File: config.mk
export PLATFORM = ihp-sg13g2
export DESIGN_NAME = pipeline_hazard_ctrl
export DESIGN_NICKNAME = d
export VERILOG_FILES = /design/src/rtl/pipeline_hazard_ctrl.sv
export SDC_FILE = /design/constraint.sdc
export NUM_CORES = 1
export LEC_CHECK = 0
export CORE_MARGIN = 20
export CORE_UTILIZATION = 35
export CTS_CLUSTER_DIAMETER = 150
export DETAILED_ROUTE_END_ITERATION = 16
export DONT_BUFFER_PORTS = 1
export PLACE_DENSITY = 0.56
export REMOVE_ABC_BUFFERS = 1
export SLEW_MARGIN = 20
export SYNTH_ARGS = -nofsm -noshare
export SYNTH_HDL_FRONTEND = slang
export SYNTH_SLANG_ARGS = --single-unit
File: constraint.sdc
create_clock -name clk -period 2.8 [get_ports clk]
set_clock_uncertainty 0.05 [all_clocks]
set_input_delay 0.14 -clock clk [delete_from_list [all_inputs] [get_ports clk]]
set_output_delay 0.14 -clock clk [all_outputs]
set_load 0.02 [all_outputs]
File: src/rtl/pipeline_hazard_ctrl.sv
// Stall/flush controller for the 5-stage 16-bit pipeline: arbitrates memory waits,
// load-use stalls, branch redirects and fetch misses, and sequences the HLT drain.
module pipeline_hazard_ctrl #(
    parameter int DRAIN_CYCLES = 3,
    parameter int CNT_W        = 16
) (
    input  logic             clk,
    input  logic             rst_n,
    input  logic             forward_stall,
    input  logic             branch_taken_ex,
    input  logic             imem_ready,
    input  logic             dmem_req,
    input  logic             dmem_ready,
    input  logic             halt_id,
    output logic             pc_we,
    output logic             if_id_we,
    output logic             if_id_flush,
    output logic             id_ex_we,
    output logic             id_ex_flush,
    output logic             ex_mem_we,
    output logic             ex_mem_bubble,
    output logic             mem_wb_we,
    output logic             mem_wb_bubble,
    output logic             halted,
    output logic [CNT_W-1:0] stall_count
);

    localparam int DCW = (DRAIN_CYCLES < 1) ? 1 : $clog2(DRAIN_CYCLES + 1);

    typedef enum logic [1:0] {
        RUN    = 2'd0,
        DRAIN  = 2'd1,
        HALTED = 2'd2
    } state_t;

    state_t           state_r;
    state_t           stateNext_s;
    logic [DCW-1:0]   drainCnt_r;
    logic [DCW-1:0]   drainCntNext_s;
    logic             halted_r;
    logic [CNT_W-1:0] stallCnt_r;

    logic memWait_s;
    logic pcWe_s, ifIdWe_s, ifIdFlush_s, idExWe_s, idExFlush_s;
    logic exMemWe_s, exMemBubble_s, memWbWe_s, memWbBubble_s;

    assign memWait_s = dmem_req & ~dmem_ready;

    // Next-state and per-stage enable/flush decode, highest-priority hazard first
    always_comb begin
        stateNext_s    = state_r;
        drainCntNext_s = drainCnt_r;
        pcWe_s         = 1'b0;
        ifIdWe_s       = 1'b0;
        ifIdFlush_s    = 1'b0;
        idExWe_s       = 1'b0;
        idExFlush_s    = 1'b0;
        exMemWe_s      = 1'b0;
        exMemBubble_s  = 1'b0;
        memWbWe_s      = 1'b0;
        memWbBubble_s  = 1'b0;
        case (state_r)
            RUN, DRAIN: begin
                if (memWait_s) begin
                    // Whole pipe frozen; MEM/WB takes a NOP so WB does not repeat a write
                    memWbWe_s     = 1'b1;
                    memWbBubble_s = 1'b1;
                end else if (forward_stall) begin
                    exMemWe_s     = 1'b1;
                    exMemBubble_s = 1'b1;
                    memWbWe_s     = 1'b1;
                end else begin
                    ifIdWe_s  = 1'b1;
                    idExWe_s  = 1'b1;
                    exMemWe_s = 1'b1;
                    memWbWe_s = 1'b1;
                    if (state_r == DRAIN) begin
                        ifIdFlush_s = 1'b1;
                        if (drainCnt_r <= DCW'(1)) begin
                            stateNext_s    = HALTED;
                            drainCntNext_s = '0;
                        end else begin
                            drainCntNext_s = drainCnt_r - DCW'(1);
                        end
                    end else if (branch_taken_ex) begin
                        pcWe_s      = 1'b1;
                        ifIdFlush_s = 1'b1;
                        idExFlush_s = 1'b1;
                    end else if (halt_id) begin
                        // HLT moves on to ID/EX; the younger fetch behind it is discarded
                        ifIdFlush_s    = 1'b1;
                        stateNext_s    = DRAIN;
                        drainCntNext_s = DCW'(DRAIN_CYCLES);
                    end else if (!imem_ready) begin
                        ifIdFlush_s = 1'b1;
                    end else begin
                        pcWe_s = 1'b1;
                    end
                end
            end
            HALTED: begin
                stateNext_s = HALTED;
            end
            default: begin
                stateNext_s    = RUN;
                drainCntNext_s = '0;
            end
        endcase
    end

    // State, drain counter, halted flag and saturating stall counter
    always_ff @(posedge clk or negedge rst_n) begin
        if (!rst_n) begin
            state_r    <= RUN;
            drainCnt_r <= '0;
            halted_r   <= 1'b0;
            stallCnt_r <= '0;
        end else begin
            state_r    <= stateNext_s;
            drainCnt_r <= drainCntNext_s;
            halted_r   <= (stateNext_s == HALTED);
            if ((state_r != HALTED) && !idExWe_s && (stallCnt_r != {CNT_W{1'b1}})) begin
                stallCnt_r <= stallCnt_r + CNT_W'(1);
            end else begin
                stallCnt_r <= stallCnt_r;
            end
        end
    end

    // Controls are forced inactive while reset is held
    assign pc_we         = rst_n & pcWe_s;
    assign if_id_we      = rst_n & ifIdWe_s;
    assign if_id_flush   = rst_n & ifIdFlush_s;
    assign id_ex_we      = rst_n & idExWe_s;
    assign id_ex_flush   = rst_n & idExFlush_s;
    assign ex_mem_we     = rst_n & exMemWe_s;
    assign ex_mem_bubble = rst_n & exMemBubble_s;
    assign mem_wb_we     = rst_n & memWbWe_s;
    assign mem_wb_bubble = rst_n & memWbBubble_s;
    assign halted        = halted_r;
    assign stall_count   = stallCnt_r;

endmodule

File: ihp-sg13g2_excerpts/config.mk
# Excerpt of ihp-sg13g2/config.mk
# The design's config.mk overrides what is set with ?=.
export DONT_USE_CELLS += \
sg13g2_lgcp_1 \
sg13g2_sighold \
sg13g2_slgcp_1 \
sg13g2_dfrbp_2
export CORE_MARGIN ?= 17.5
export PLACE_DENSITY ?= 0.65
export MIN_ROUTING_LAYER    ?= Metal2
export MAX_ROUTING_LAYER    ?= Metal5
File: ihp-sg13g2_excerpts/tech.lef
# Excerpt of ihp-sg13g2/lef/sg13g2_tech.lef
LAYER Metal2
  TYPE ROUTING ;
  DIRECTION VERTICAL ;
  PITCH 0.48 ;
  WIDTH 0.20 ;
END Metal2
LAYER Metal3
  TYPE ROUTING ;
  DIRECTION HORIZONTAL ;
  PITCH 0.42 ;
  WIDTH 0.20 ;
END Metal3
LAYER Metal4
  TYPE ROUTING ;
  DIRECTION VERTICAL ;
  PITCH 0.48 ;
  WIDTH 0.20 ;
END Metal4
LAYER Metal5
  TYPE ROUTING ;
  DIRECTION HORIZONTAL ;
  PITCH 0.42 ;
  WIDTH 0.20 ;
END Metal5
# Excerpt of ihp-sg13g2/lef/sg13g2_stdcell.lef
SITE CoreSite
  CLASS CORE ;
  SIZE 0.48 BY 3.78 ;
END CoreSite
File: ihp-sg13g2_excerpts/setRC.tcl
# Excerpt of ihp-sg13g2/setRC.tcl
# kohm/um and pF/um, for estimates until the routed wires are extracted.
set_layer_rc -layer Metal2 -resistance 2.53519E-03 -capacitance 1.69121E-04
set_layer_rc -layer Metal3 -resistance 1.54329E-03 -capacitance 1.82832E-04
set_layer_rc -layer Metal4 -resistance 6.31424E-04 -capacitance 1.66454E-04
set_layer_rc -layer Metal5 -resistance 6.84051E-04 -capacitance 8.57431E-05
set_wire_rc -signal -resistance 2.07259E-03 -capacitance 1.73072E-04
set_wire_rc -clock -resistance 2.48603E-03 -capacitance 1.44812E-04
File: ihp-sg13g2_excerpts/cells.lib
/* Excerpt of the cell library that the flow read, with its values unchanged. Cells: for some kinds
   of gate, the type with the most instances after synthesis of run 1. It also covers part of the
   worst setup path after synthesis of run 1. Delay tables are given for some arcs of that path. The
   other tables are samples, cut to their first index points. Everything else is left out. */
/* ihp-sg13g2/lib/sg13g2_stdcell_typ_1p20V_25C.lib */
library (sg13g2_stdcell_typ_1p20V_25C) {
  delay_model : table_lookup;
  capacitive_load_unit (1,pf);
  leakage_power_unit : "1pW";
  time_unit : "1ns";
  voltage_unit : "1V";
  nom_temperature : 25;
  nom_voltage : 1.2;
  operating_conditions (sg13g2_stdcell_typ_1p20V_25C) {
    process : 1;
    temperature : 25;
    voltage : 1.2;
  }
  power_lut_template (POWER_7x7ds1) {
    variable_1 : input_transition_time;
    variable_2 : total_output_net_capacitance;
  }
  lu_table_template (TIMING_DELAY_7x7ds1) {
    variable_1 : input_net_transition;
    variable_2 : total_output_net_capacitance;
  }
  power_lut_template (passive_POWER_7x1ds1) {
    variable_1 : input_transition_time;
  }
  cell (sg13g2_a21oi_1) {
    area : 9.072;
    cell_leakage_power : 114.477;
    pin (Y) {
      direction : "output";
      function : "!((A1*A2)+B1)";
      internal_power () {
        related_pin : "B1";
        rise_power (POWER_7x7ds1) {
          index_1 ("0.0186, 0.0966, 0.174");
          index_2 ("0.001, 0.0234, 0.039");
          values ( \
            "0.00220478, 0.00264468, 0.0026041", \
            "0.00214634, 0.00240001, 0.00244723", \
            "0.00229774, 0.00232475, 0.00238325" \
          );
        }
      }
    }
    pin (A1) {
      direction : "input";
      capacitance : 0.00301392;
      rise_capacitance : 0.00298592;
      fall_capacitance : 0.00304192;
    }
    pin (A2) {
      direction : "input";
      capacitance : 0.00304949;
      rise_capacitance : 0.00309582;
      fall_capacitance : 0.00300316;
    }
    pin (B1) {
      direction : "input";
      capacitance : 0.00287829;
      rise_capacitance : 0.0029488;
      fall_capacitance : 0.00280779;
    }
  }
  cell (sg13g2_dfrbpq_1) {
    area : 48.9888;
    cell_leakage_power : 510.516;
    pin (Q) {
      direction : "output";
      function : "IQ";
      timing () {
        related_pin : "CLK";
        timing_sense : non_unate;
        timing_type : rising_edge;
        cell_rise (TIMING_DELAY_7x7ds1) {
          index_1 ("0.0186, 0.0966, 0.174, 0.3294, 0.6408, 1.263, 2.5074");
          index_2 ("0.001, 0.0234, 0.039, 0.0648, 0.108, 0.18, 0.3");
          values ( \
            "0.156312, 0.221556, 0.264872, 0.336742, 0.456284, 0.655461, 0.98727", \
            "0.193883, 0.259702, 0.303134, 0.374646, 0.494267, 0.693571, 1.02603", \
            "0.219552, 0.28525, 0.328671, 0.400172, 0.519756, 0.718981, 1.05283", \
            "0.258003, 0.323679, 0.367198, 0.438686, 0.558207, 0.75734, 1.0894", \
            "0.313349, 0.378983, 0.422406, 0.494019, 0.613563, 0.812697, 1.14462", \
            "0.389671, 0.455303, 0.498808, 0.570266, 0.689911, 0.889149, 1.22102", \
            "0.492522, 0.55849, 0.601935, 0.673454, 0.793027, 0.992345, 1.32417" \
          );
        }
      }
    }
    pin (CLK) {
      direction : "input";
      capacitance : 0.00276968;
      rise_capacitance : 0.00296935;
      fall_capacitance : 0.00253673;
      internal_power () {
        rise_power (passive_POWER_7x1ds1) {
          index_1 ("0.0186, 0.0966");
          values ( \
            "0.0110468, 0.0106605" \
          );
        }
      }
    }
    pin (D) {
      direction : "input";
      capacitance : 0.00141962;
      rise_capacitance : 0.00140953;
      fall_capacitance : 0.00142972;
    }
    pin (RESET_B) {
      direction : "input";
      capacitance : 0.00508666;
      rise_capacitance : 0.00509659;
      fall_capacitance : 0.00507838;
    }
    ff (IQ,IQN) {
      clear : "RESET_B'";
      clocked_on : "CLK";
      next_state : "D";
    }
  }
  cell (sg13g2_nand4_1) {
    area : 10.8864;
    pin (Y) {
      direction : "output";
      function : "!(A*B*C*D)";
      timing () {
        related_pin : "C";
        timing_sense : negative_unate;
        timing_type : combinational;
        cell_fall (TIMING_DELAY_7x7ds1) {
          index_1 ("0.0186, 0.0966, 0.174, 0.3294, 0.6408, 1.263, 2.5074");
          index_2 ("0.001, 0.0234, 0.039, 0.0648, 0.108, 0.18, 0.3");
          values ( \
            "0.0791897, 0.257114, 0.379621, 0.581898, 0.920276, 1.48483, 2.42468", \
            "0.10484, 0.287102, 0.410026, 0.612881, 0.951772, 1.51633, 2.45636", \
            "0.122763, 0.31317, 0.436788, 0.639716, 0.978718, 1.5433, 2.48382", \
            "0.149237, 0.359991, 0.487556, 0.692292, 1.03187, 1.59691, 2.53813", \
            "0.184844, 0.43981, 0.57861, 0.793643, 1.13878, 1.70466, 2.64554", \
            "0.231357, 0.56474, 0.728882, 0.968928, 1.3381, 1.91894, 2.86522", \
            "0.305536, 0.750595, 0.96008, 1.24848, 1.67121, 2.30329, 3.28792" \
          );
        }
      }
    }
    pin (A) {
      direction : "input";
      capacitance : 0.00287103;
      rise_capacitance : 0.00290247;
      fall_capacitance : 0.00283958;
    }
    pin (B) {
      direction : "input";
      capacitance : 0.00301034;
      rise_capacitance : 0.00310698;
      fall_capacitance : 0.00291369;
    }
    pin (C) {
      direction : "input";
      capacitance : 0.00302907;
      rise_capacitance : 0.00313842;
      fall_capacitance : 0.00291972;
    }
    pin (D) {
      direction : "input";
      capacitance : 0.00299934;
      rise_capacitance : 0.00312127;
      fall_capacitance : 0.00287742;
    }
  }
  cell (sg13g2_o21ai_1) {
    area : 9.072;
    cell_leakage_power : 126.64;
    pin (Y) {
      direction : "output";
      function : "!((A1+A2)*B1)";
    }
    pin (A1) {
      direction : "input";
      capacitance : 0.00337155;
      rise_capacitance : 0.00346418;
      fall_capacitance : 0.00327892;
    }
    pin (A2) {
      direction : "input";
      capacitance : 0.0033406;
      rise_capacitance : 0.00352754;
      fall_capacitance : 0.00315366;
    }
    pin (B1) {
      direction : "input";
      capacitance : 0.00320963;
      rise_capacitance : 0.00329962;
      fall_capacitance : 0.00311964;
    }
  }
}
# Use of the excerpt's cells after synthesis of run 1

Instances and area:

| library cell                  | count | total area (um2) |
|---|---|---|
| dfrbpq_1                      | 20    | 979.8 |
| a21oi_1                       | 13    | 117.9 |
| o21ai_1                       | 8     | 72.6 |
| nand4_1                       | 7     | 76.2 |
| types not in the excerpt (20) | 74    | 740.2 |
| all cells                     | 122   | 1986.7 |

# Slew, load and delay along the worst setup path after synthesis of run 1

No wires, ideal clock.

Path kind: reg2reg
Clock arrival at the launching flip-flop: 0.0000 ns

Arcs:

| library cell | timing arc | transitions | slew at the input (ns) | load (pF) | cell delay (ns) | output arrival (ns) |
|---|---|---|---|---|---|---|
| dfrbpq_1     | CLK->Q     | rise->rise  | 0.0000                 | 0.0313    | 0.2345          | 0.2345 |
| nand4_1      | C->Y       | rise->fall  | 0.1349                 | 0.0106    | 0.1933          | 0.4278 |
| nor4_2       | A->Y       | fall->rise  | 0.1646                 | 0.0183    | 0.2560          | 0.6838 |
| nand3_1      | B->Y       | rise->fall  | 0.2230                 | 0.0050    | 0.1337          | 0.8176 |
| mux2_1       | S->X       | fall->rise  | 0.0907                 | 0.0014    | 0.1476          | 0.9652 |

Arrival time: 0.9652 ns
Data required time: 2.6304 ns
Path slack: 1.6652 ns

==> results of run 1 <==
cell type report:
| type | instances | area share |
|---|---|---|
| inverters | 7 | 0.0183 |
| clock buffers | 5 | 0.0349 |
| repair buffers | 5 | 0.0262 |
| flip-flops and latches | 20 | 0.471 |
| multi-input cells | 91 | 0.450 |
Yosys cell counts:
cell / number
sg13g2_or2_1: 1
sg13g2_nand3_1: 6
sg13g2_and3_1: 4
sg13g2_and2_1: 6
sg13g2_nand2b_1: 6
sg13g2_mux2_1: 5
sg13g2_or3_1: 1
sg13g2_buf_2: 2
sg13g2_nor2b_1: 5
sg13g2_a221oi_1: 1
sg13g2_inv_1: 7
sg13g2_o21ai_1: 8
sg13g2_xnor2_1: 4
sg13g2_nand4_1: 7
sg13g2_nor4_1: 5
sg13g2_nor4_2: 1
sg13g2_dfrbpq_1: 20
sg13g2_a22oi_1: 1
sg13g2_nor2_1: 8
sg13g2_buf_1: 2
sg13g2_a21oi_1: 13
sg13g2_nand2b_2: 1
sg13g2_or3_2: 1
sg13g2_nand2_1: 7
state kept, by name, summed over array words and instances (netlist names):
signal	count
stall_count	16
halted	1
state_r	1
drainCnt_r	2
timing repair:
action,in CTS,in global routing
hold buffers,0,2
endpoints found under the hold margin,0,13
setup buffers,0,0
tightest hold or removal path, stage by stage:
cell,delay (ps)
sg13g2_nor4_1,30
sg13g2_a21oi_1,50
sg13g2_o21ai_1,60
metal layers:
metal | share of wire | routed length [um] | vias to the layer above
Metal1 | - | - | 458
Metal2 | 0.57 | 2190 | 408
Metal3 | 0.42 | 1630 | 14
Metal4 | 0.010 | 39 | 0
Metal5 | 0 | 0 | -
power by group:
part	internal (mW)	switching (mW)	total, mW
Combinational	0.0701	0.0977	0.168
Clock	0.0656	0.0607	0.126
Sequential	0.494	0.0995	0.593
Total	0.630	0.258	0.888
cell families after synthesis:
| family | after synthesis | synth area share |
|---|---|---|
| XOR/XNOR | 4 | 0.0292 |
| multiplexers | 5 | 0.0457 |
| AO/OA/AOI/OAI | 23 | 0.109 |
| buffers and inverters | 11 | 0.0356 |
| flip-flops | 20 | 0.493 |
| AND/OR/NAND/NOR | 59 | 0.288 |
stage by stage:
step,hold slack [ps],power [mW],instance area (sq um)
after floorplan,187,0.708,1950
after global placement,199,0.756,1980
after detailed placement,197,0.765,1980
after CTS,1.70,0.890,2050
after global routing,78.0,0.938,2080
final,70.0,0.888,2080
worst max path at each step:
stage,cells past startpoint,end
floorplan,4,stall_count[10]$_DFFE_PN0P_
global placement,5,stall_count[12]$_DFFE_PN0P_
detailed placement,5,stall_count[12]$_DFFE_PN0P_
CTS,4,if_id_flush
global route,4,if_id_flush
finish,4,if_id_flush
==> out/results.ini, run 1 <==
[run_status]
status=complete, but fails checks
violated_checks=fanout limit

[final_layout]
commonest_cells_after_routing_fill_and_taps_aside=20 x sg13g2_dfrbpq_1, 13 x sg13g2_a21oi_1, 8 x sg13g2_o21ai_1, 8 x sg13g2_nor2_1
postLayoutCoreUtil=0.387
area.sequential_sq_um=980
post_route_cells_drive_above_1_share=0.0625
final_common_cell=sg13g2_dfrbpq_1
finish.cell_count_without_fillers=128
synthToLayoutAreaGrowth_pct=4.75
diode_count=0
nNetsFinal=138
n_fill_cell=343
multi_input_comb_area_sq_um=936

[placement]
count_of_input_and_output_buffers=0
place.gp.congestion=0.510
post-place-ws_ps=1310
detailed_place_hpwl_um=2910
place_inst=121

[floorplanning]
die_area_sq_mm=0.0133
rows=19
ios=34
die_w_um=115
n_tap_cell=0
floorplan.core_area_sq_mm=0.00538
initial_utilization=0.369
die-height_um=115

[setup_path]
timing.critical_path.max_delay_family=simple AND/OR/NAND/NOR gates
timing_worst_setup_path_type=register to output port
crit_path_cell_trace=buf_1 -> nand2b_1 -> nor2_1 -> nor2b_1
critical_path.n_buffers_inverters=1
setup.worst_path.start_class=register
worstSetupEndpointType=output port
crit_path_start=halted$_DFF_PN0_
crit_required_ps=2610
critical_path.reg2reg.endpoint=stall_count[12]$_DFFE_PN0P_
r2r-start=stall_count[0]$_DFFE_PN0P_
worst_reg2reg_path_length_in_cells=5
critical_path.max_fanout=8
crit_path_top_delay_cell=sg13g2_nor2_1
timing.critical_path.arrival_ps=1420
slowest_delay_ps=360
minimum_setup_slack_among_reg_to_reg_paths_ps=1310

[synth]
synth_cell_types=24
yosys_register_bits=20
synth_largest_area_cell=sg13g2_dfrbpq_1
synth.yosys.seq_area_share=0.493
syn_area_per_cell_sq_um=16.3
yosys_warn_count=1
synth_top_area_share=0.493
largest_cells_by_area_after_synthesis=sg13g2_dfrbpq_1 49%, sg13g2_a21oi_1 5.9%, sg13g2_mux2_1 4.6%, sg13g2_nand4_1 3.8%, sg13g2_o21ai_1 3.7%
netlist_instances=122
synth_area_sq_mm=0.00199

[route]
drt_first_iter_violations=39
routed-via-count=880
drt_pre_antenna_iters=4
routed_wirelength_normalized_by_instance_count_um=30.2
post-route-drc-count=0
finalWirelength_um=3860
ant_nets=0
vias_per_cell=6.88

[global_route]
initial_antenna_violation_count=0
gr-usage-metal4=0
grt_remaining_overflow=0
grt-busiest-layer=Metal2
grt_max_degree=22
gr-usage-all-layers=0.0397
global_route.usage.metal2=0.104
first_global_vias=864
first_pass_grt_wire_length_um=5790
gr-usage-metal3=0.0609

[sta]
transition_time_at_the_pin_with_the_least_slew_margin_ps=444
worst_slack_ps=1190
report.final.slew_viol_count=0
drv_fanout=1
post-route-min-period_ps=1610
tns_ps=0
final-hold-violation-count=0
timing.max_slew.rel_slack=0.823
min_period_over_period=0.576
setup-violations-final=0
fmax_mhz=620
grt_setup_unrepaired=no

[min_path]
holdCritStartpoint=forward_stall
min-delay-path-class=primary input to register
hold-path-cell-count=3
worstHoldEndpoint=drainCnt_r[0]$_DFFE_PN0P_

[job]
maxCapViolations=0

[clocking]
clk-insertion-delay-late_ps=190
path_clk_slew_ps=40
clock-root-buffer=sg13g2_buf_4
tritoncts_clock_tree=built
post_cts_resized=0
cts_max_path_buffers=2
cts-buffers-inserted=5
cts_htree_levels=2
cts.sinks=20

[power]
vdd.ir_drop.worst_mv=3.17
powerDensity_mw_per_mm2=427
power_leakage_nw=213

Note: power is estimated with default switching activity, not from simulation.
==> inputs of run 2 (changes only) <==
--- a/config.mk
+++ b/config.mk
@@ -10,7 +10,7 @@
 export CTS_CLUSTER_DIAMETER = 150
 export DETAILED_ROUTE_END_ITERATION = 16
 export DONT_BUFFER_PORTS = 1
-export PLACE_DENSITY = 0.56
+export PLACE_DENSITY = 0.58
 export REMOVE_ABC_BUFFERS = 1
 export SLEW_MARGIN = 20
 export SYNTH_ARGS = -nofsm -noshare
==> constraint.sdc (replaced) <==
create_clock -name clk -period 1.4 [get_ports clk]
set_clock_uncertainty 0.05 [all_clocks]
set_input_delay 0.07 -clock clk [delete_from_list [all_inputs] [get_ports clk]]
set_output_delay 0.07 -clock clk [all_outputs]
set_load 0.02 [all_outputs]
==> out/results.ini, run 2 (same netlist as run 1, synthesis figures left out) <==
[power]
power_leakage_nw=203  ; was 213 nW
total_switching_power_mw=0.537  ; was 0.258 mW
power_switching_share=0.293  ; was 0.291
internal-power_mw=1.30  ; was 0.630 mW
combinationalPowerShare=0.290  ; was 0.189
power.clock.fraction=0.136  ; was 0.142
power.sequential.fraction=0.573  ; was 0.669
vdd.ir_drop.worst_mv=4.25  ; was 3.17 mV
powerDensity_mw_per_mm2=827  ; was 427 mW/mm^2

[route]
drt_first_iter_violations=75  ; was 39
routed-via-count=943  ; was 880
ant_nets=0  ; unchanged
vias_per_cell=6.37  ; was 6.88
route.metal4.wl_um=70  ; was 39 um
detail_route.wirelength.metal2_um=2320  ; was 2190 um
post-route-drc-count=0  ; unchanged
routed_wirelength_normalized_by_instance_count_um=28.0  ; was 30.2 um
finalWirelength_um=4150  ; was 3860 um
metal3_length_um=1760  ; was 1630 um
drt_pre_antenna_iters=4  ; unchanged

[sta]
report.final.slew_viol_count=0  ; unchanged
post-route-min-period_ps=1240
setup-violations-final=0  ; unchanged
timing.max_slew.rel_slack=0.860  ; was 0.823
tns_ps=0  ; unchanged
worst_slack_ps=156  ; was 1190 ps
min_period_over_period=0.888
fmax_mhz=804
grt_setup_unrepaired=no  ; unchanged
transition_time_at_the_pin_with_the_least_slew_margin_ps=351  ; was 444 ps
drv_fanout=0  ; was 1
final-hold-violation-count=0  ; unchanged

[final_layout]
nNetsFinal=158  ; was 138
synthToLayoutAreaGrowth_pct=11.7  ; was 4.75%
largest_register_ff_count=16  ; unchanged
area.sequential_sq_um=980  ; unchanged
commonest_cells_after_routing_fill_and_taps_aside=23 x sg13g2_buf_1, 20 x sg13g2_dfrbpq_1, 13 x sg13g2_a21oi_1, 8 x sg13g2_o21ai_1, 8 x sg13g2_nor2_1  ; was 20 x sg13g2_dfrbpq_1, 13 x sg13g2_a21oi_1, 8 x sg13g2_o21ai_1, 8 x sg13g2_nor2_1
n_fill_cell=353  ; was 343
diode_count=0  ; unchanged
final_common_cell=sg13g2_buf_1  ; was sg13g2_dfrbpq_1
multi_input_comb_area_sq_um=936  ; unchanged
finish.cell_count_without_fillers=148  ; was 128
post_route_cells_drive_above_1_share=0.0608  ; was 0.0625

[placement]
place_inst=139  ; was 121
post-place-ws_ps=204  ; was 1310 ps
detailed_place_hpwl_um=3160  ; was 2910 um
count_of_input_and_output_buffers=0  ; unchanged
place.gp.congestion=0.503  ; was 0.510

[clocking]
cts.sinks=20  ; unchanged
tritoncts_clock_tree=built  ; unchanged
postCtsSetupRepairBufs=0  ; unchanged
path_clk_slew_ps=40  ; about the same
cts_htree_levels=2  ; unchanged
clock-root-buffer=sg13g2_buf_4  ; unchanged
post_cts_resized=0  ; unchanged
cts_max_path_buffers=2  ; unchanged
cts-buffers-inserted=5  ; unchanged
clk-insertion-delay-late_ps=190  ; about the same

[floorplanning]
floorplan.core_area_sq_mm=0.00538  ; unchanged
die-height_um=115  ; unchanged
initial_utilization=0.369  ; unchanged
n_tap_cell=0  ; unchanged
die_w_um=115  ; unchanged
ios=34  ; unchanged
die_area_sq_mm=0.0133  ; unchanged
rows=19  ; unchanged

[setup_path]
timing.critical_path.arrival_ps=1120  ; was 1420 ps
crit_path_cell_trace=buf_1 -> nand2b_1 -> nor2_1 -> nor2b_1 -> buf_2  ; was buf_1 -> nand2b_1 -> nor2_1 -> nor2b_1
slowest_delay_ps=200  ; was 360 ps
critical_path.max_fanout=8  ; unchanged
crit_required_ps=1280  ; was 2610 ps
critical_path.reg2reg.endpoint=stall_count[12]$_DFFE_PN0P_  ; unchanged
crit_path_top_delay_cell=sg13g2_dfrbpq_1  ; was sg13g2_nor2_1
minimum_setup_slack_among_reg_to_reg_paths_ps=180  ; was 1310 ps
timing.critical_path.max_delay_family=simple AND/OR/NAND/NOR gates  ; unchanged
worstSetupEndpointType=output port  ; unchanged
r2r-start=stall_count[1]$_DFFE_PN0P_  ; was stall_count[0]$_DFFE_PN0P_
critical_path.n_buffers_inverters=2  ; was 1
setup.worst_path.start_class=register  ; unchanged
timing_worst_setup_path_type=register to output port  ; unchanged
worst_reg2reg_path_length_in_cells=5  ; unchanged

[global_route]
first_pass_grt_wire_length_um=6540  ; was 5790 um
gr-usage-all-layers=0.0453  ; was 0.0397
grt_max_degree=21  ; was 22
grt_remaining_overflow=0  ; unchanged
first_global_vias=934  ; was 864
initial_antenna_violation_count=0  ; unchanged

[min_path]
hold-path-cell-count=3  ; unchanged
worstHoldEndpoint=drainCnt_r[0]$_DFFE_PN0P_  ; unchanged
min-delay-path-class=primary input to register  ; unchanged
holdCritStartpoint=forward_stall  ; unchanged

[run_status]
status=completed  ; was complete, but fails checks

[job]
maxCapViolations=0  ; unchanged

## run 2: cell types whose count changed in the layout (fill, tap and decap cells not counted), sizes merged
cell,delta
buf,+21
dlygate4sd3,-1
## run 2: worst max-delay path by stage
| stage | from | end | cells after the start |
|---|---|---|---|
| after floorplan | stall_count[0]$_DFFE_PN0P_ | stall_count[10]$_DFFE_PN0P_ | 4 |
| after global placement | stall_count[3]$_DFFE_PN0P_ | stall_count[12]$_DFFE_PN0P_ | 5 |
| after detailed placement | stall_count[1]$_DFFE_PN0P_ | stall_count[14]$_DFFE_PN0P_ | 4 |
| after CTS | halted$_DFF_PN0_ | if_id_flush | 5 |
| after global routing | halted$_DFF_PN0_ | if_id_flush | 5 |
| final | halted$_DFF_PN0_ | if_id_flush | 5 |
## run 2: per-stage QoR
step / cell area (sq um) / utilization / hold WS (ps) / power [mW]
after floorplan: 1950 / - / 117 / 1.42
after global placement: 2110 / 0.392 / 132 / 1.57
after detailed placement: 2110 / 0.392 / 132 / 1.59
after CTS: 2200 / 0.409 / 13.3 / 1.86
after global routing: 2220 / 0.413 / 33.2 / 1.95
final: 2220 / 0.413 / 21.3 / 1.84
## run 2: power by group through the flow
stage / Combinational [mW] / Clock, mW / Sequential (mW)
floorplan: 0.253 / 0 / 1.16
global placement: 0.518 / 0 / 1.06
detailed placement: 0.530 / 0 / 1.06
CTS: 0.542 / 0.264 / 1.05
global route: 0.604 / 0.282 / 1.07
finish: 0.533 / 0.250 / 1.05
## run 2: area by class of cell
cell class              instances  area share
flip-flops and latches         20       0.442
multi-input cells              91       0.422
clock buffers                   5      0.0327
repair buffers                 25      0.0867
inverters                       7      0.0172
## run 2: repair_timing
action	4_1_cts	5_1_grt
hold buffers	1	0
endpoints found under the hold margin	20	0
setup endpoints to repair	0	0
## run 2: routing by layer
metal / up-vias / part of all wire / GRT usage
Metal4: 0 / 0.017 / 0
Metal1: 503 / - / -
Metal2: 423 / 0.56 / 0.119
Metal5: - / 0 / 0
Metal3: 17 / 0.42 / 0.0688
## run 2: tightest hold or removal path: stages
cell,delay [ps]
sg13g2_nor4_1,30
sg13g2_a21oi_1,50
sg13g2_o21ai_1,70
==> inputs of run 3 (changes only) <==
--- a/config.mk
+++ b/config.mk
@@ -5,7 +5,7 @@
 export SDC_FILE = /design/constraint.sdc
 export NUM_CORES = 1
 export LEC_CHECK = 0
-export CORE_MARGIN = 20
+export CORE_MARGIN = 25
 export CORE_UTILIZATION = 35
 export CTS_CLUSTER_DIAMETER = 150
 export DETAILED_ROUTE_END_ITERATION = 16
==> constraint.sdc (replaced) <==
create_clock -name clk -period 1.4 [get_ports clk]
set_clock_uncertainty 0.05 [all_clocks]
set_input_delay 0.07 -clock clk [delete_from_list [all_inputs] [get_ports clk]]
set_output_delay 0.07 -clock clk [all_outputs]
set_load 0.05 [all_outputs]
==> out/results.ini, run 3 (same netlist as run 1, synthesis figures left out) <==
[clocking]
tritoncts_clock_tree=built  ; unchanged
cts_htree_levels=2  ; unchanged
clock-root-buffer=sg13g2_buf_4  ; unchanged
cts-buffers-inserted=5  ; unchanged
cts_max_path_buffers=2  ; unchanged
post_cts_resized=0  ; unchanged
cts.sinks=20  ; unchanged
path_clk_slew_ps=40  ; about the same
clk-insertion-delay-late_ps=190  ; about the same

[route]
routed_wirelength_normalized_by_instance_count_um=27.3  ; was 28.0 um
finalWirelength_um=4260  ; was 4150 um
metal3_length_um=1830  ; was 1760 um
drt_pre_antenna_iters=4  ; unchanged
vias_per_cell=6.41  ; was 6.37
detail_route.wirelength.metal2_um=2360  ; was 2320 um
route.metal4.wl_um=68  ; was 70 um
routed-via-count=1000  ; was 943
drt_first_iter_violations=89  ; was 75
ant_nets=0  ; unchanged
post-route-drc-count=0  ; unchanged

[floorplanning]
n_tap_cell=0  ; unchanged
initial_utilization=0.369  ; unchanged
die_area_sq_mm=0.0157  ; was 0.0133 sq mm
die_w_um=125  ; was 115 um
rows=19  ; unchanged
floorplan.core_area_sq_mm=0.00538  ; unchanged
die-height_um=125  ; was 115 um
ios=34  ; unchanged

[placement]
place.gp.congestion=0.473  ; was 0.503
count_of_input_and_output_buffers=0  ; unchanged
detailed_place_hpwl_um=3380  ; was 3160 um
postPlaceCellArea_sq_mm=0.00221  ; was 0.00211 sq mm

[setup_path]
r2r-start=stall_count[11]$_DFFE_PN0P_  ; was stall_count[1]$_DFFE_PN0P_
timing.critical_path.arrival_ps=1260  ; was 1120 ps
worst_reg2reg_path_length_in_cells=4  ; was 5
slowest_delay_ps=340  ; was 200 ps
minimum_setup_slack_among_reg_to_reg_paths_ps=160  ; was 180 ps
crit_path_top_delay_cell=sg13g2_nor4_2  ; was sg13g2_dfrbpq_1
critical_path.max_fanout=6  ; was 8
worstSetupEndpointType=register  ; was output port
crit_required_ps=1420  ; was 1280 ps
timing_worst_setup_path_type=register to register  ; was register to output port
setup.worst_path.start_class=register  ; unchanged
crit_path_start=stall_count[11]$_DFFE_PN0P_  ; was halted$_DFF_PN0_
critical_path.reg2reg.endpoint=stall_count[14]$_DFFE_PN0P_  ; was stall_count[12]$_DFFE_PN0P_
crit_path_cell_trace=nand4_1 -> nor4_2 -> nand3_1 -> mux2_1  ; was buf_1 -> nand2b_1 -> nor2_1 -> nor2b_1 -> buf_2

[global_route]
first_global_vias=963  ; was 934
grt_max_degree=21  ; unchanged
first_pass_grt_wire_length_um=6590  ; was 6540 um
grt_remaining_overflow=0  ; unchanged
initial_antenna_violation_count=0  ; unchanged
gr-usage-all-layers=0.0388  ; was 0.0453

[final_layout]
diode_count=0  ; unchanged
commonest_cells_after_routing_fill_and_taps_aside=27 x sg13g2_buf_1, 20 x sg13g2_dfrbpq_1, 13 x sg13g2_a21oi_1, 8 x sg13g2_o21ai_1, 8 x sg13g2_nor2_1  ; was 23 x sg13g2_buf_1, 20 x sg13g2_dfrbpq_1, 13 x sg13g2_a21oi_1, 8 x sg13g2_o21ai_1, 8 x sg13g2_nor2_1
post_route_cells_drive_above_1_share=0.0769  ; was 0.0608
nNetsFinal=166  ; was 158
largest_register_ff_count=16  ; unchanged
post-route-cell-area_sq_mm=0.00234  ; was 0.00222 sq mm
synthToLayoutAreaGrowth_pct=17.5  ; was 11.7%
final_common_cell=sg13g2_buf_1  ; unchanged

[sta]
tns_ps=0  ; unchanged
min_period_over_period=0.886  ; was 0.888
final-hold-violation-count=0  ; unchanged
post-route-min-period_ps=1240  ; about the same
grt_setup_unrepaired=no  ; unchanged
drv_fanout=0  ; unchanged
report.final.slew_viol_count=0  ; unchanged
timing.max_slew.rel_slack=0.872  ; was 0.860
setup-violations-final=0  ; unchanged
fmax_mhz=807  ; was 804 MHz
transition_time_at_the_pin_with_the_least_slew_margin_ps=321  ; was 351 ps

[run_status]
status=completed  ; unchanged

[power]
power_leakage_nw=200  ; was 203 nW
combinationalPowerShare=0.354  ; was 0.290
vdd.ir_drop.worst_mv=5.05  ; was 4.25 mV
power.sequential.fraction=0.522  ; was 0.573
power.clock.fraction=0.124  ; was 0.136
powerDensity_mw_per_mm2=865  ; was 827 mW/mm^2
total_switching_power_mw=0.701  ; was 0.537 mW
power_switching_share=0.347  ; was 0.293
internal-power_mw=1.32  ; was 1.30 mW

[min_path]
worstHoldEndpoint=state_r[0]$_DFF_PN0_  ; was drainCnt_r[0]$_DFFE_PN0P_
holdCritStartpoint=halt_id  ; was forward_stall
min-delay-path-class=primary input to register  ; unchanged
hold-path-cell-count=3  ; unchanged

[job]
maxCapViolations=0  ; unchanged

-- run 3: cell count changes in the layout (fill, tap and decap cells not counted) --
cell / delta
sg13g2_buf_1: +4
sg13g2_dlygate4sd3_1: +1
sg13g2_buf_8: +3
-- run 3: worst max path at each step --
stage | depth (start not counted) | to | slack, ps
finish | 4 | stall_count[14]$_DFFE_PN0P_ | 160
global placement | 5 | stall_count[12]$_DFFE_PN0P_ | 250
floorplan | 3 | if_id_flush | -410
CTS | 5 | if_id_flush | 170
global route | 5 | if_id_flush | 70
detailed placement | 4 | stall_count[14]$_DFFE_PN0P_ | 210
-- run 3: power by group through the flow --
stage | clock, mW | sequential [mW] | combinational (mW)
2_1_floorplan | 0 | 1.29 | 0.286
3_3_place_gp | 0 | 1.06 | 0.701
3_5_place_dp | 0 | 1.06 | 0.712
4_1_cts | 0.257 | 1.05 | 0.725
5_1_grt | 0.279 | 1.07 | 0.782
6_report | 0.250 | 1.05 | 0.715
-- run 3: critical path, delay by kind of cell (launching register included) --
family,cells,cell delay (ps)
simple gates,3,720
flops,1,190
mux,1,160
-- run 3: layout make-up --
class | instances | area, sq um
fill | 333 | 3040
sequential | 20 | 980
multi-input combinational | 91 | 936
timing repair buffer | 33 | 308
clock buffer | 5 | 72.6
inverter | 7 | 38.1
-- run 3: routing by layer --
layer	part of all wire	vias up	GRT usage
Metal1	-	518	-
Metal2	0.55	460	0.101
Metal4	0.016	0	0
Metal3	0.43	22	0.0595
Metal5	0	-	0
-- run 3: stage by stage --
| step | setup slack [ps] | utilization | power, mW | hold WS [ps] | cells |
|---|---|---|---|---|---|
| after floorplan | -412 | - | 1.58 | 117 | 118 |
| after detailed placement | 215 | 0.411 | 1.78 | 130 | 146 |
| after global placement | 250 | 0.411 | 1.76 | 132 | 146 |
| final | 160 | 0.434 | 2.02 | 36.1 | 156 |
| after CTS | 174 | 0.430 | 2.04 | 24.1 | 153 |
| after global routing | 67.4 | 0.434 | 2.13 | 56.6 | 156 |
-- run 3: what timing repair did --
action                                 CTS  global route
endpoints found under the hold margin   21             0
hold buffers                             2             0
setup buffers                            0             0
